The PDK used here is ASAP7 with modified .lib files: the timing, capacitance and power values were changed, while the .lef, .gds and wire RC files are unchanged. All results below are for the modified .lib, and differ from what the original PDK gives.

**src/rtl/alu_pkg.sv**
```systemverilog
// Shared ALUControl encoding, execute FSM states and decode helpers for the ALU decoder/executor.
package alu_pkg;

  localparam logic [3:0] AluAdd  = 4'b0000;
  localparam logic [3:0] AluSub  = 4'b0001;
  localparam logic [3:0] AluAnd  = 4'b0010;
  localparam logic [3:0] AluOr   = 4'b0011;
  localparam logic [3:0] AluSlt  = 4'b0101;
  localparam logic [3:0] AluXor  = 4'b0110;
  localparam logic [3:0] AluSll  = 4'b0111;
  localparam logic [3:0] AluSrl  = 4'b1000;
  localparam logic [3:0] AluSra  = 4'b1001;
  localparam logic [3:0] AluSltu = 4'b1100;

  typedef enum logic [1:0] {StIdle, StShift, StDone} state_e;

  function automatic logic is_shift(input logic [3:0] ctrl);
    return (ctrl == AluSll) || (ctrl == AluSrl) || (ctrl == AluSra);
  endfunction

  function automatic logic is_legal(input logic [3:0] ctrl);
    logic legal;
    case (ctrl)
      AluAdd, AluSub, AluAnd, AluOr, AluSlt, AluXor,
      AluSll, AluSrl, AluSra, AluSltu: legal = 1'b1;
      default:                         legal = 1'b0;
    endcase
    return legal;
  endfunction

endpackage

```
**src/rtl/alu_shift_unit.sv**
```systemverilog
// Shift engine: one bit per cycle by default; combinational barrel shift when
// SEQ_ALU_FAST_SHIFT_EN is defined.
module alu_shift_unit
  import alu_pkg::*;
#(
  parameter int unsigned WIDTH = 32,
  parameter int unsigned SHW   = $clog2(WIDTH)
) (
`ifndef SEQ_ALU_FAST_SHIFT_EN
  input  logic             clk,
  input  logic             reset,
  input  logic             start,
  output logic             busy,
  output logic             done,
`endif
  input  logic [3:0]       op,
  input  logic [WIDTH-1:0] din,
  input  logic [SHW-1:0]   shamt,
  output logic [WIDTH-1:0] dout
);

`ifdef SEQ_ALU_FAST_SHIFT_EN

  always_comb begin
    case (op)
      AluSrl:  dout = din >> shamt;
      AluSra:  dout = $unsigned($signed(din) >>> shamt);
      default: dout = din << shamt;
    endcase
  end

`else

  logic [WIDTH-1:0] acc_q;
  logic [SHW-1:0]   cnt_q;
  logic [3:0]       op_q;
  logic [WIDTH-1:0] acc_shifted;

  always_comb begin
    case (op_q)
      AluSrl:  acc_shifted = {1'b0, acc_q[WIDTH-1:1]};
      AluSra:  acc_shifted = {acc_q[WIDTH-1], acc_q[WIDTH-1:1]};
      default: acc_shifted = {acc_q[WIDTH-2:0], 1'b0};
    endcase
  end

  assign busy = (cnt_q != '0);
  // Final step: the value shifted this cycle is the answer, hand it out directly.
  assign done = busy && (cnt_q == SHW'(1));
  assign dout = acc_shifted;

  always_ff @(posedge clk or posedge reset) begin
    if (reset) begin
      acc_q <= '0;
      cnt_q <= '0;
      op_q  <= AluSll;
    end else if (start) begin
      acc_q <= din;
      cnt_q <= shamt;
      op_q  <= op;
    end else if (busy) begin
      acc_q <= acc_shifted;
      cnt_q <= cnt_q - 1'b1;
    end
  end

`endif

endmodule

```
**src/rtl/seq_alu_exec.sv**
```systemverilog
// Execute-side ALU with valid/ready request and response handshakes.
// Define SEQ_ALU_FAST_SHIFT_EN for single-cycle barrel shifts.
module seq_alu_exec
  import alu_pkg::*;
#(
  parameter int unsigned WIDTH = 32
) (
  input  logic             clk,
  input  logic             reset,
  input  logic             in_valid,
  output logic             in_ready,
  input  logic [3:0]       alu_ctrl,
  input  logic [WIDTH-1:0] src_a,
  input  logic [WIDTH-1:0] src_b,
  output logic             out_valid,
  input  logic             out_ready,
  output logic [WIDTH-1:0] result,
  output logic             zero,
  output logic             illegal
);

  localparam int unsigned SHW = $clog2(WIDTH);

  state_e           state_q, state_d;
  logic [WIDTH-1:0] result_q, result_d;
  logic             zero_q, zero_d;
  logic             illegal_q, illegal_d;
  logic [WIDTH-1:0] alu_res;
  logic [WIDTH-1:0] sh_dout;

`ifdef SEQ_ALU_FAST_SHIFT_EN
  alu_shift_unit #(
    .WIDTH (WIDTH),
    .SHW   (SHW)
  ) u_shift (
    .op    (alu_ctrl),
    .din   (src_a),
    .shamt (src_b[SHW-1:0]),
    .dout  (sh_dout)
  );
`else
  logic sh_start, sh_busy, sh_done;

  alu_shift_unit #(
    .WIDTH (WIDTH),
    .SHW   (SHW)
  ) u_shift (
    .clk   (clk),
    .reset (reset),
    .start (sh_start),
    .busy  (sh_busy),
    .done  (sh_done),
    .op    (alu_ctrl),
    .din   (src_a),
    .shamt (src_b[SHW-1:0]),
    .dout  (sh_dout)
  );
`endif

  always_comb begin
    alu_res = '0;
    case (alu_ctrl)
      AluAdd:  alu_res = src_a + src_b;
      AluSub:  alu_res = src_a - src_b;
      AluAnd:  alu_res = src_a & src_b;
      AluOr:   alu_res = src_a | src_b;
      AluXor:  alu_res = src_a ^ src_b;
      AluSlt:  alu_res = {{(WIDTH-1){1'b0}}, $signed(src_a) < $signed(src_b)};
      AluSltu: alu_res = {{(WIDTH-1){1'b0}}, src_a < src_b};
`ifdef SEQ_ALU_FAST_SHIFT_EN
      AluSll, AluSrl, AluSra: alu_res = sh_dout;
`else
      // Only the zero-amount case completes here; longer shifts go through StShift.
      AluSll, AluSrl, AluSra: alu_res = src_a;
`endif
      default: alu_res = '0;
    endcase
  end

  always_comb begin
    state_d   = state_q;
    result_d  = result_q;
    zero_d    = zero_q;
    illegal_d = illegal_q;
`ifndef SEQ_ALU_FAST_SHIFT_EN
    sh_start  = 1'b0;
`endif
    case (state_q)
      StIdle: begin
        if (in_valid) begin
`ifndef SEQ_ALU_FAST_SHIFT_EN
          if (is_shift(alu_ctrl) && (src_b[SHW-1:0] != '0)) begin
            sh_start = 1'b1;
            state_d  = StShift;
          end else
`endif
          begin
            result_d  = alu_res;
            zero_d    = (alu_res == '0);
            illegal_d = !is_legal(alu_ctrl);
            state_d   = StDone;
          end
        end
      end
      StShift: begin
`ifndef SEQ_ALU_FAST_SHIFT_EN
        if (sh_done) begin
          result_d  = sh_dout;
          zero_d    = (sh_dout == '0);
          illegal_d = 1'b0;
          state_d   = StDone;
        end else if (!sh_busy) begin
          state_d = StIdle;
        end
`else
        state_d = StIdle;
`endif
      end
      StDone: begin
        if (out_ready) state_d = StIdle;
      end
      default: state_d = StIdle;
    endcase
  end

  always_ff @(posedge clk or posedge reset) begin
    if (reset) begin
      state_q   <= StIdle;
      result_q  <= '0;
      zero_q    <= 1'b0;
      illegal_q <= 1'b0;
    end else begin
      state_q   <= state_d;
      result_q  <= result_d;
      zero_q    <= zero_d;
      illegal_q <= illegal_d;
    end
  end

  assign in_ready  = (state_q == StIdle);
  assign out_valid = (state_q == StDone);
  assign result    = result_q;
  assign zero      = zero_q;
  assign illegal   = illegal_q;

endmodule
```
**config.mk**
```make
export PLATFORM = asap7
export DESIGN_NAME = seq_alu_exec
export DESIGN_NICKNAME = d
export VERILOG_FILES = /design/src/rtl/alu_pkg.sv /design/src/rtl/alu_shift_unit.sv /design/src/rtl/seq_alu_exec.sv
export SDC_FILE = /design/constraint.sdc
export NUM_CORES = 1
export LEC_CHECK = 0
export BUFFER_PORTS_ARGS = -buffer_cell BUFx2_ASAP7_75t_R
export CAP_MARGIN = 15
export CORE_MARGIN = 2
export CORE_UTILIZATION = 38
export CORNER = WC
export CTS_CLUSTER_SIZE = 28
export DETAILED_ROUTE_END_ITERATION = 8
export GPL_TIMING_DRIVEN = 0
export PLACE_DENSITY = 0.65
export SYNTH_ARGS = -nofsm -noshare
export SYNTH_HDL_FRONTEND = slang
export SYNTH_SLANG_ARGS = --single-unit
export WC_NLDM_LIB_FILES = /design/modified/asap7sc7p5t_AO_RVT_SS_nldm_211120.lib /design/modified/asap7sc7p5t_INVBUF_RVT_SS_nldm_220122.lib /design/modified/asap7sc7p5t_OA_RVT_SS_nldm_211120.lib /design/modified/asap7sc7p5t_SIMPLE_RVT_SS_nldm_211120.lib /design/modified/asap7sc7p5t_SEQ_RVT_SS_nldm_220123.lib
```
**constraint.sdc**
```tcl
# times in ps, capacitances in fF
create_clock -name clk -period 2640 [get_ports clk]
set_input_delay 396 -clock clk [delete_from_list [all_inputs] [get_ports clk]]
set_output_delay 396 -clock clk [all_outputs]
set_load 1 [all_outputs]
```
**asap7_excerpts/config.mk**
```make
# Excerpt of asap7/config.mk
# The design's config.mk overrides what is set with ?=.
export DONT_USE_CELLS          = *x1p*_ASAP7* *xp*_ASAP7*
export DONT_USE_CELLS          += SDF* ICG*
export PLACE_DENSITY ?= 0.60
export MIN_ROUTING_LAYER       ?= M2
export MIN_CLK_ROUTING_LAYER   ?= M4
export MAX_ROUTING_LAYER       ?= M7
```
**asap7_excerpts/tech.lef**
```lef
# Excerpt of asap7/lef/asap7_tech_1x_201209.lef
LAYER M2
  TYPE ROUTING ;
  DIRECTION HORIZONTAL ;
  WIDTH 0.018 ;
  PITCH 0.045 0.036 ;
END M2
LAYER M3
  TYPE ROUTING ;
  DIRECTION VERTICAL ;
  PITCH 0.036 ;
  WIDTH 0.018 ;
END M3
LAYER M4
  TYPE ROUTING ;
  DIRECTION HORIZONTAL ;
  PITCH 0.048 ;
  WIDTH 0.024 ;
END M4
LAYER M5
  TYPE ROUTING ;
  DIRECTION VERTICAL ;
  PITCH 0.048 ;
  WIDTH 0.024 ;
END M5
LAYER M6
  TYPE ROUTING ;
  DIRECTION HORIZONTAL ;
  PITCH 0.064 ;
  WIDTH 0.032 ;
END M6
LAYER M7
  TYPE ROUTING ;
  DIRECTION VERTICAL ;
  PITCH 0.064 ;
  WIDTH 0.032 ;
  TYPE ROUTING ;
  DIRECTION VERTICAL ;
END M7
# Excerpt of asap7/lef/asap7sc7p5t_28_R_1x_220121a.lef
SITE asap7sc7p5t
  CLASS CORE ;
  SIZE 0.054 BY 0.270 ;
END asap7sc7p5t
```
**asap7_excerpts/setRC.tcl**
```tcl
# Excerpt of asap7/setRC.tcl
# kohm/um and fF/um, for estimates until the routed wires are extracted.
set_layer_rc -layer M2 -resistance 4.62311E-02 -capacitance 1.84542E-01
set_layer_rc -layer M3 -resistance 3.63251E-02 -capacitance 1.53955E-01
set_layer_rc -layer M4 -resistance 2.03083E-02 -capacitance 1.89434E-01
set_layer_rc -layer M5 -resistance 1.93005E-02 -capacitance 1.71593E-01
set_layer_rc -layer M6 -resistance 1.18619E-02 -capacitance 1.76146E-01
set_layer_rc -layer M7 -resistance 1.25311E-02 -capacitance 1.47030E-01
set_wire_rc -signal -resistance 3.23151E-02 -capacitance 1.73323E-01
set_wire_rc -clock -resistance 5.13971E-02 -capacitance 1.44549E-01
```
**asap7_excerpts/modified/cells.lib**
```liberty
/* modified .lib (not the original values) */
/* Excerpt of the modified library that the flow read. Cells: for some kinds of gate, the type with
   the most total area after synthesis. It also covers part of the worst setup path after layout.
   Delay tables are given for some arcs of that path, cut to the rows and columns near its slews and
   loads. Where several tables fit an arc's edges, the slowest sets its delay; tables that set no
   delay on this path are left out. Further tables are examples, with their first few index points
   only. Units and nominal conditions, the same in each file, are given once. Everything else is
   left out. */
/* /design/modified/asap7sc7p5t_AO_RVT_SS_nldm_211120.lib (modified) */
library (asap7sc7p5t_AO_RVT_SS_nldm_211120) {
  delay_model : table_lookup;
  capacitive_load_unit (1,ff);
  leakage_power_unit : "1pW";
  time_unit : "1ps";
  voltage_unit : "1V";
  nom_voltage : 0.63;
  lu_table_template (delay_template_7x7_x1) {
    variable_1 : input_net_transition;
    variable_2 : total_output_net_capacitance;
  }
  power_lut_template (power_template_7x7_x1) {
    variable_1 : input_transition_time;
    variable_2 : total_output_net_capacitance;
  }
  cell (AO21x1_ASAP7_75t_R) {
    area : 0.08748;
    leakage_power () {
      value : 1531.75;
    }
    pin (Y) {
      direction : output;
      function : "(A1 * A2) + (B)";
      max_capacitance : 46.08;
      internal_power () {
        related_pin : "B";
        when : "(!A1 * !A2)";
        rise_power (power_template_7x7_x1) {
          index_1 ("5, 10");
          index_2 ("0.72, 1.44");
          values ( \
            "0.118071, 0.121945", \
            "0.114651, 0.118674" \
          );
        }
      }
    }
    pin (A1) {
      direction : input;
      capacitance : 0.432185;
    }
    pin (A2) {
      direction : input;
      capacitance : 0.443732;
    }
    pin (B) {
      direction : input;
      capacitance : 0.444478;
    }
  }
  cell (AOI22x1_ASAP7_75t_R) {
    area : 0.1458;
    pin (Y) {
      direction : output;
      function : "(!A1 * !B1) + (!A1 * !B2) + (!A2 * !B1) + (!A2 * !B2)";
      max_capacitance : 46.08;
      timing () {
        related_pin : "B2";
        timing_sense : negative_unate;
        timing_type : combinational;
        when : "(!A1 * A2 * B1)";
        cell_rise (delay_template_7x7_x1) {
          index_1 ("40, 80");
          index_2 ("0.72, 1.44");
          values ( \
            "24.1918, 29.1569", \
            "29.4933, 35.4871" \
          );
        }
      }
    }
    pin (A1) {
      direction : input;
      capacitance : 0.829631;
    }
    pin (A2) {
      direction : input;
      capacitance : 0.942556;
    }
    pin (B1) {
      direction : input;
      capacitance : 0.756948;
    }
    pin (B2) {
      direction : input;
      capacitance : 0.872214;
    }
  }
}
/* /design/modified/asap7sc7p5t_INVBUF_RVT_SS_nldm_220122.lib (modified) */
library (asap7sc7p5t_INVBUF_RVT_SS_nldm_211120) {
  lu_table_template (delay_template_7x7_x1) {
    variable_1 : input_net_transition;
    variable_2 : total_output_net_capacitance;
  }
  cell (BUFx2_ASAP7_75t_R) {
    area : 0.0729;
    leakage_power () {
      value : 1772.75;
    }
    pin (Y) {
      direction : output;
      function : "A";
      max_capacitance : 92.16;
      timing () {
        related_pin : "A";
        timing_sense : positive_unate;
        timing_type : combinational;
        cell_rise (delay_template_7x7_x1) {
          index_1 ("5, 10");
          index_2 ("1.44, 2.88, 5.76");
          values ( \
            "30.0207, 36.5369, 48.4194", \
            "32.3542, 38.8995, 50.6598" \
          );
        }
      }
    }
    pin (A) {
      direction : input;
      capacitance : 0.36468;
    }
  }
  cell (INVx1_ASAP7_75t_R) {
    area : 0.04374;
    leakage_power () {
      value : 784.945;
    }
    pin (Y) {
      direction : output;
      function : "!A";
      max_capacitance : 46.08;
      timing () {
        related_pin : "A";
        timing_sense : negative_unate;
        timing_type : combinational;
        cell_fall (delay_template_7x7_x1) {
          index_1 ("40, 80, 160");
          index_2 ("0.72, 1.44, 2.88, 5.76, 11.52");
          values ( \
            "22.9925, 30.1229, 40.863, 58.7168, 94.2442", \
            "31.0075, 41.2863, 56.3556, 78.5203, 114.379", \
            "41.9599, 56.1533, 76.9183, 108.38, 153.338" \
          );
        }
      }
    }
    pin (A) {
      direction : input;
      capacitance : 0.630855;
    }
  }
}
/* /design/modified/asap7sc7p5t_OA_RVT_SS_nldm_211120.lib (modified) */
library (asap7sc7p5t_OA_RVT_SS_nldm_211120) {
  lu_table_template (delay_template_7x7_x1) {
    variable_1 : input_net_transition;
    variable_2 : total_output_net_capacitance;
  }
  cell (OA211x2_ASAP7_75t_R) {
    area : 0.11664;
    leakage_power () {
      value : 2087.59;
    }
    pin (Y) {
      direction : output;
      function : "(A1 * B * C) + (A2 * B * C)";
      max_capacitance : 92.16;
      timing () {
        related_pin : "A1";
        timing_sense : positive_unate;
        timing_type : combinational;
        cell_rise (delay_template_7x7_x1) {
          index_1 ("5, 10, 20");
          index_2 ("1.44, 2.88, 5.76");
          values ( \
            "32.5372, 38.1482, 47.5407", \
            "33.7304, 39.3277, 48.7316", \
            "36.2771, 41.8908, 51.2782" \
          );
        }
      }
    }
    pin (A1) {
      direction : input;
      capacitance : 0.330338;
    }
    pin (A2) {
      direction : input;
      capacitance : 0.351424;
    }
    pin (B) {
      direction : input;
      capacitance : 0.266408;
    }
    pin (C) {
      direction : input;
      capacitance : 0.273864;
    }
  }
}
/* /design/modified/asap7sc7p5t_SIMPLE_RVT_SS_nldm_211120.lib (modified) */
library (asap7sc7p5t_SIMPLE_RVT_SS_nldm_211120) {
  lu_table_template (delay_template_7x7_x1) {
    variable_1 : input_net_transition;
    variable_2 : total_output_net_capacitance;
  }
  power_lut_template (power_template_7x7_x1) {
    variable_1 : input_transition_time;
    variable_2 : total_output_net_capacitance;
  }
  cell (AND2x2_ASAP7_75t_R) {
    area : 0.08748;
    leakage_power () {
      value : 2190.71;
    }
    pin (Y) {
      direction : output;
      function : "(A * B)";
      max_capacitance : 92.16;
      timing () {
        related_pin : "B";
        timing_sense : positive_unate;
        timing_type : combinational;
        cell_fall (delay_template_7x7_x1) {
          index_1 ("40, 80");
          index_2 ("1.44, 2.88, 5.76");
          values ( \
            "41.728, 46.435, 54.4805", \
            "53.0922, 58.2315, 66.6055" \
          );
        }
      }
      internal_power () {
        related_pin : "B";
        rise_power (power_template_7x7_x1) {
          index_1 ("5, 10");
          index_2 ("1.44, 2.88");
          values ( \
            "0.116632, 0.121714", \
            "0.115206, 0.119951" \
          );
        }
      }
    }
    pin (A) {
      direction : input;
      capacitance : 0.389322;
    }
    pin (B) {
      direction : input;
      capacitance : 0.426638;
    }
  }
  cell (MAJx2_ASAP7_75t_R) {
    area : 0.13122;
    leakage_power () {
      value : 2421.59;
    }
    pin (Y) {
      direction : output;
      function : "(A * B) + (A * C) + (B * C)";
      max_capacitance : 92.16;
      timing () {
        related_pin : "C";
        timing_sense : positive_unate;
        timing_type : combinational;
        when : "(!A * B)";
        cell_fall (delay_template_7x7_x1) {
          index_1 ("40, 80, 160");
          index_2 ("1.44, 2.88");
          values ( \
            "72.2953, 80.0082", \
            "84.7854, 92.7578", \
            "102.236, 110.597" \
          );
        }
      }
    }
    pin (A) {
      direction : input;
      capacitance : 0.478057;
    }
    pin (B) {
      direction : input;
      capacitance : 0.899758;
    }
    pin (C) {
      direction : input;
      capacitance : 0.759054;
    }
  }
  cell (NAND2x1_ASAP7_75t_R) {
    area : 0.08748;
    leakage_power () {
      value : 1376.87;
    }
    pin (Y) {
      direction : output;
      function : "(!A) + (!B)";
      max_capacitance : 46.08;
      timing () {
        related_pin : "A";
        timing_sense : negative_unate;
        timing_type : combinational;
        cell_rise (delay_template_7x7_x1) {
          index_1 ("5, 10");
          index_2 ("0.72, 1.44, 2.88");
          values ( \
            "18.4174, 24.2573, 35.691", \
            "20.4404, 26.3304, 37.8116" \
          );
        }
      }
    }
    pin (A) {
      direction : input;
      capacitance : 0.675176;
    }
    pin (B) {
      direction : input;
      capacitance : 0.674844;
    }
  }
  cell (NOR2x1_ASAP7_75t_R) {
    area : 0.08748;
    leakage_power () {
      value : 2055.85;
    }
    pin (Y) {
      direction : output;
      function : "(!A * !B)";
      max_capacitance : 46.08;
      timing () {
        related_pin : "A";
        timing_sense : negative_unate;
        timing_type : combinational;
        cell_rise (delay_template_7x7_x1) {
          index_1 ("5, 10, 20");
          index_2 ("0.72, 1.44, 2.88");
          values ( \
            "14.9208, 19.8964, 29.739", \
            "16.6672, 21.6797, 31.5628", \
            "19.6904, 24.7403, 34.6835" \
          );
        }
      }
    }
    pin (A) {
      direction : input;
      capacitance : 0.836782;
    }
    pin (B) {
      direction : input;
      capacitance : 0.850532;
    }
  }
  cell (OR3x1_ASAP7_75t_R) {
    area : 0.08748;
    leakage_power () {
      value : 1369.98;
    }
    pin (Y) {
      direction : output;
      function : "(A) + (B) + (C)";
      max_capacitance : 46.08;
    }
    pin (A) {
      direction : input;
      capacitance : 0.549179;
    }
    pin (B) {
      direction : input;
      capacitance : 0.510903;
    }
    pin (C) {
      direction : input;
      capacitance : 0.511424;
    }
  }
  cell (OR5x1_ASAP7_75t_R) {
    area : 0.11664;
    pin (Y) {
      direction : output;
      function : "(A) + (B) + (C) + (D) + (E)";
      max_capacitance : 46.08;
      timing () {
        related_pin : "A";
        timing_sense : positive_unate;
        timing_type : combinational;
        cell_fall (delay_template_7x7_x1) {
          index_1 ("10, 20, 40");
          index_2 ("0.72, 1.44, 2.88");
          values ( \
            "72.2833, 80.9166, 94.5795", \
            "74.1881, 82.8286, 96.5077", \
            "79.3018, 87.9211, 101.577" \
          );
        }
      }
    }
    pin (A) {
      direction : input;
      capacitance : 0.483058;
    }
    pin (B) {
      direction : input;
      capacitance : 0.434739;
    }
    pin (C) {
      direction : input;
      capacitance : 0.433194;
    }
    pin (D) {
      direction : input;
      capacitance : 0.434474;
    }
    pin (E) {
      direction : input;
      capacitance : 0.47167;
    }
  }
  cell (TIEHIx1_ASAP7_75t_R) {
    area : 0.04374;
    leakage_power () {
      value : 1.87334;
    }
    pin (H) {
      direction : output;
      function : "1";
    }
  }
  cell (XNOR2x2_ASAP7_75t_R) {
    area : 0.16038;
    leakage_power () {
      value : 4263.95;
    }
    pin (Y) {
      direction : output;
      function : "(A * B) + (!A * !B)";
      max_capacitance : 92.16;
      timing () {
        related_pin : "A";
        timing_sense : positive_unate;
        timing_type : combinational;
        when : "B";
        cell_rise (delay_template_7x7_x1) {
          index_1 ("5, 10");
          index_2 ("1.44, 2.88, 5.76");
          values ( \
            "45.4385, 53.8242, 68.3132", \
            "47.3243, 55.7129, 70.2033" \
          );
        }
      }
    }
    pin (A) {
      direction : input;
      capacitance : 0.649578;
    }
    pin (B) {
      direction : input;
      capacitance : 0.61833;
    }
  }
}
/* /design/modified/asap7sc7p5t_SEQ_RVT_SS_nldm_220123.lib (modified) */
library (asap7sc7p5t_SEQ_RVT_SS_nldm_220123) {
  lu_table_template (delay_template_7x7) {
    variable_1 : input_net_transition;
    variable_2 : total_output_net_capacitance;
  }
  power_lut_template (passive_power_template_7x1) {
    variable_1 : input_transition_time;
  }
  cell (DFFASRHQNx1_ASAP7_75t_R) {
    area : 0.37908;
    leakage_power () {
      value : 4925.4;
    }
    pin (QN) {
      direction : output;
      function : "IQN";
      max_capacitance : 46.08;
      timing () {
        related_pin : "CLK";
        timing_sense : non_unate;
        timing_type : rising_edge;
        cell_rise (delay_template_7x7) {
          index_1 ("5, 10");
          index_2 ("0.72, 1.44");
          values ( \
            "107.084, 118.629", \
            "109.699, 121.266" \
          );
        }
      }
    }
    pin (CLK) {
      direction : input;
      capacitance : 0.368885;
      internal_power () {
        when : "(!D * !RESETN * !SETN * !QN)";
        rise_power (passive_power_template_7x1) {
          index_1 ("5, 10, 20");
          values ( \
            "0.271703, 0.269691, 0.266504" \
          );
        }
      }
    }
    pin (D) {
      direction : input;
      capacitance : 0.448639;
    }
    pin (RESETN) {
      direction : input;
      capacitance : 0.598421;
    }
    pin (SETN) {
      direction : input;
      capacitance : 0.872448;
    }
    ff (IQN,IQNN) {
      clear : "!SETN";
      clocked_on : "CLK";
      next_state : "!D";
      preset : "!RESETN";
    }
  }
}
```
# results with the modified .lib
; Use of the excerpt's cells after synthesis
[synth_cell_usage]
columns = lib_cell, n, total_area_um2
row1 = DFFASRHQNx1, 77, 29.189
row2 = AO21x1, 163, 14.259
row3 = AND2x2, 142, 12.422
row4 = BUFx2, 126, 9.185
row5 = XNOR2x2, 56, 8.981
row6 = OA211x2, 72, 8.398
row7 = NAND2x1, 79, 6.911
row8 = MAJx2, 48, 6.299
row9 = NOR2x1, 56, 4.899
row10 = INVx1, 111, 4.855
row11 = OR3x1, 53, 4.636
row12 = AOI22x1, 6, 0.875
row13 = OR5x1, 4, 0.467
row14 = TIEHIx1, 1, 0.044
row15 = types not in the excerpt (38), 505, 61.994
row16 = total, 1499, 173.415

; Slew, load and delay along the final worst setup path
; With extracted wires. A load is pins plus wire; the timer also models wire resistance, so a delay can differ from the table's value at that load.
[layout_path_start]
kind = input to register
port_arrival_ps = 396.0
[layout_arcs]
columns = lib_cell, arc, edges, wire_delay_in_ps, input_slew_ps, fanout, output_load_fF, cell_delay_ps
row1 = BUFx2, A to Y, rise to rise, 0.0, 0.1, 6, 4.71, 41.2
row2 = INVx1, A to Y, rise to fall, 1.5, 50.6, 5, 3.92, 51.6
row3 = AND2x2, B to Y, fall to fall, 0.6, 64.3, 1, 1.26, 48.0
row4 = FAx1, CI to CON, fall to rise, 0.1, 16.2, 2, 1.51, 58.8
row5 = INVx1, A to Y, rise to fall, 0.1, 110.4, 1, 0.85, 37.3
row6 = MAJx2, C to Y, fall to fall, 0.1, 40.8, 3, 2.82, 79.7
row7 = AO21x1, A2 to Y, fall to fall, 0.5, 37.4, 2, 1.27, 38.6
row8 = AO222x2, B1 to Y, fall to fall, 0.1, 19.6, 1, 0.45, 58.0
row9 = AO221x2, C to Y, fall to fall, 0.0, 18.8, 2, 2.92, 60.5
row10 = OR5x2, C to Y, fall to fall, 0.8, 29.7, 1, 1.55, 107.8
row11 = OR5x1, A to Y, fall to fall, 0.3, 39.7, 1, 1.10, 83.8
row12 = OR5x1, E to Y, fall to fall, 0.2, 36.7, 1, 0.77, 93.7
row13 = OR4x1, D to Y, fall to fall, 0.1, 31.9, 1, 1.36, 81.9
row14 = OR4x1, D to Y, fall to fall, 0.3, 35.6, 1, 0.64, 75.0
row15 = OR4x1, C to Y, fall to fall, 0.1, 25.6, 1, 1.86, 84.0
row16 = AOI22x1, B2 to Y, fall to rise, 0.4, 42.6, 1, 0.49, 23.0
[layout_path_end]
arrival_ps = 1423.7
required_time_ps = 2686.0
path_slack_ps = 1262.3

# results with the modified .lib
==> flow_summary.ini <==
[global_routing]
grt_first_pass_wirelength_um = 7670
grt_max_degree = 36
grt_pass1_vias = 13200
grt_overflow = 0
grt.total_usage_pct = 9.45

[synth]
yosys.area.top_type = DFFASRHQNx1
async_reset_ff_share_pct = 100
synth.avg_cell_area_um2 = 0.116
synth_most_common_cell = AO21x1
yosys_warnings = 1
ys_seq_area_share_pct = 16.8
synthesis.area_um2 = 173
syn_inst = 1499
ys_types = 52
synth-main-ff-cell = DFFASRHQNx1
ys_top_cells_by_area = DFFASRHQNx1 (17%), AO21x1 (8.2%), AND2x2 (7.2%)
netlist.area_leader.share_pct = 16.8
synth-seq-cells = 77
yosys-top-cells-count = AO21x1 (163), AND2x2 (142), BUFx2 (126)

[hold_path]
hold_depth = 1
hold_path.class = flip-flop to flip-flop

[worst_setup_path]
crit_path_frequent_cell = OR4x1
crit_buf_inv = 3
worstPathCellList = BUFx2 -> INVx1 -> AND2x2 -> FAx1 -> INVx1 -> MAJx2 -> AO21x1 -> AO222x2 -> AO221x2 -> OR5x2 -> OR5x1 -> OR5x1 -> OR4x1 -> OR4x1 -> OR4x1 -> AOI22x1
cp-start-kind = input pin
r2r_slack_ps = 1812
crit_fanout = 6
crit_required_ps = 2686
critPathKind = input pin to flip-flop
r2r_cells = 10
arrival_ps = 1424
cp_top_family = simple AND/OR/NAND/NOR gates
slowest_stage = OR5x2
max_stage_delay_ps = 108
end_kind = flip-flop
cp_num_cells = 16

[timing]
finClkSkew_ps = 4.57
period_share_pct = 52.2
fin_setup_tns_ps = 0
final.min_clock_period_ps = 1378
setup_viol = 0
final-hold-violation-count = 0
rsz0062_at_grt = false
worstMarginPinSlew_ps = 211
report.final.slew_viol_count = 0
fmax_ghz = 0.726
relSlewSlack_pct = 34.2

[routing]
vias = 15200
route.m4.wl_um = 685
ant_nets = 0
post_drt_wl_per_cell_um = 2.92
drc = 0
m3_length_um = 2480
drtPass1Iterations = 4
viasPerCell = 8.41
drt_wl_total_um = 5290
wl_m2_um = 1990
drtIter0Drc = 413

[power]
intPower_mw = 0.160
p_per_area_nw_per_um2 = 1260
leakagePower_nw = 2090
clkPwrFrac_pct = 10.7
seq_power_share_pct = 28.6
swShare_pct = 32.0
total_power_mw = 0.239
combinationalPowerShare_pct = 60.7
peakVddDrop_v = 0.000814
power.net_switching_mw = 0.0764

[placed_design]
port_buffers = 63
gp_congestion = 0.649
dp_hpwl_um = 4470

[finish]
drive_above_1_share_pct = 44.6
nets = 1725
syn2layout_area_growth_pct = 9.05
num_antenna_cells = 0

[die]
fp.coreArea_um2 = 448
die-height_um = 25.4
chipWidth_um = 25.4
die_area_um2 = 643
rows = 78
io_pins = 108
initial_core_util_pct = 38.7

[cts]
cts-buffers-inserted = 9
clk_path_buf_depth = 2
cts_hold_buffers = 0
cts_tree = done
cts_root_buf = BUFx8
cts_max_level = 3
cts.sinks = 77
cts_resized = 0
clkTransAtPathRegs_ps = 27
cts_setup_buffers = 0
clkLatencyLatePin_ps = 93

[status]
status = finished clean

[job]
drv_cap = 0
-- worst reg2reg max path: stages (launching register included) --
cell and delay (ps):
DFFASRHQNx1 113, BUFx2 53, INVx1 36, AND2x2 45
OR5x2 95, OR5x1 84, OR5x1 94, OR4x1 82
OR4x1 75, OR4x1 84, AOI22x1 23
-- registers in the layout, indices dropped and copies added, names as in the netlist --
signal	count
illegal	1
result	32
state_q	2
u_shift.acc_q	32
u_shift.cnt_q	5
u_shift.op_q	4
zero	1
-- routing by layer --
layer,vias up,share of wire [%],GRT usage [%]
M7,-,0,0
M6,0,0,0
M5,0,2.6,1.94
M4,86,13,2.62
M3,1196,47,18.9
M2,8365,38,22.3
M1,5588,-,-
-- cell families after synthesis --
| logic type | after synthesis | synth area share (%) |
|---|---|---|
| DFF | 77 | 16.8 |
| and+or+nand+nor | 521 | 27.6 |
| adders and majority gates | 50 | 3.87 |
| xor gates and xnor gates | 86 | 7.96 |
| buffers and inverters | 260 | 9.64 |
| other | 1 | 0.0252 |
| AOI/OAI and AO/OA | 504 | 34.1 |
-- path summary, 6_finish.rpt --
path	startpoint	to
hold reg to reg	result[0]	result[0]
setup reg to reg	state_q[0]	zero
max in group asynchronous	reset	u_shift.op_q[0]
setup / recovery	src_a[0]	zero
min in group asynchronous	reset	result[7]
hold / removal	result[0]	result[0]
-- final cells by class --
cell class	count	area (µm²)
buffer	147	11.8
clock buffer	14	2.43
clock inverter	2	0.117
fill	2389	259
inverter	113	5.02
multi-input combinational	1161	127
sequential	77	29.2
tap	156	4.55
tie	77	3.37
timing repair buffer	65	5.23
-- power groups by stage --
| stage | Sequential, mW | Clock (mW) | Combinational, mW |
|---|---|---|---|
| after CTS | 0.0683 | 0.0258 | 0.144 |
| after global placement | 0.0692 | 0 | 0.143 |
| after global routing | 0.0692 | 0.0267 | 0.151 |
| final | 0.0684 | 0.0256 | 0.145 |
| after detailed placement | 0.0692 | 0 | 0.144 |
| after floorplan | 0.0676 | 0 | 0.119 |
-- through the flow --
stage	area [µm²]	setup slack, ps	hold WS (ps)	util, %	instances
floorplan	177	1306	101	-	1575
global route	189	1256	113	42.2	1812
global placement	186	1179	108	41.5	1794
finish	189	1262	107	42.2	1812
detailed placement	187	1177	107	41.6	1796
CTS	189	1277	107	42.2	1812
-- layout by cell type (no fill, tap or decap), types with 33 or more instances in the layout --
cell	count
BUFx2	189
AO21x1	163
AND2x2	142
INVx1	110
NAND2x1	79
DFFASRHQNx1	77
TIEHIx1	77
AND3x1	73
OA211x2	72
OA21x2	61
AOI21x1	61
NOR2x1	56
XNOR2x2	56
OR3x1	53
MAJx2	48
OR2x2	39
AO221x1	34
AND4x1	33
(Power assumes the default switching activity.)
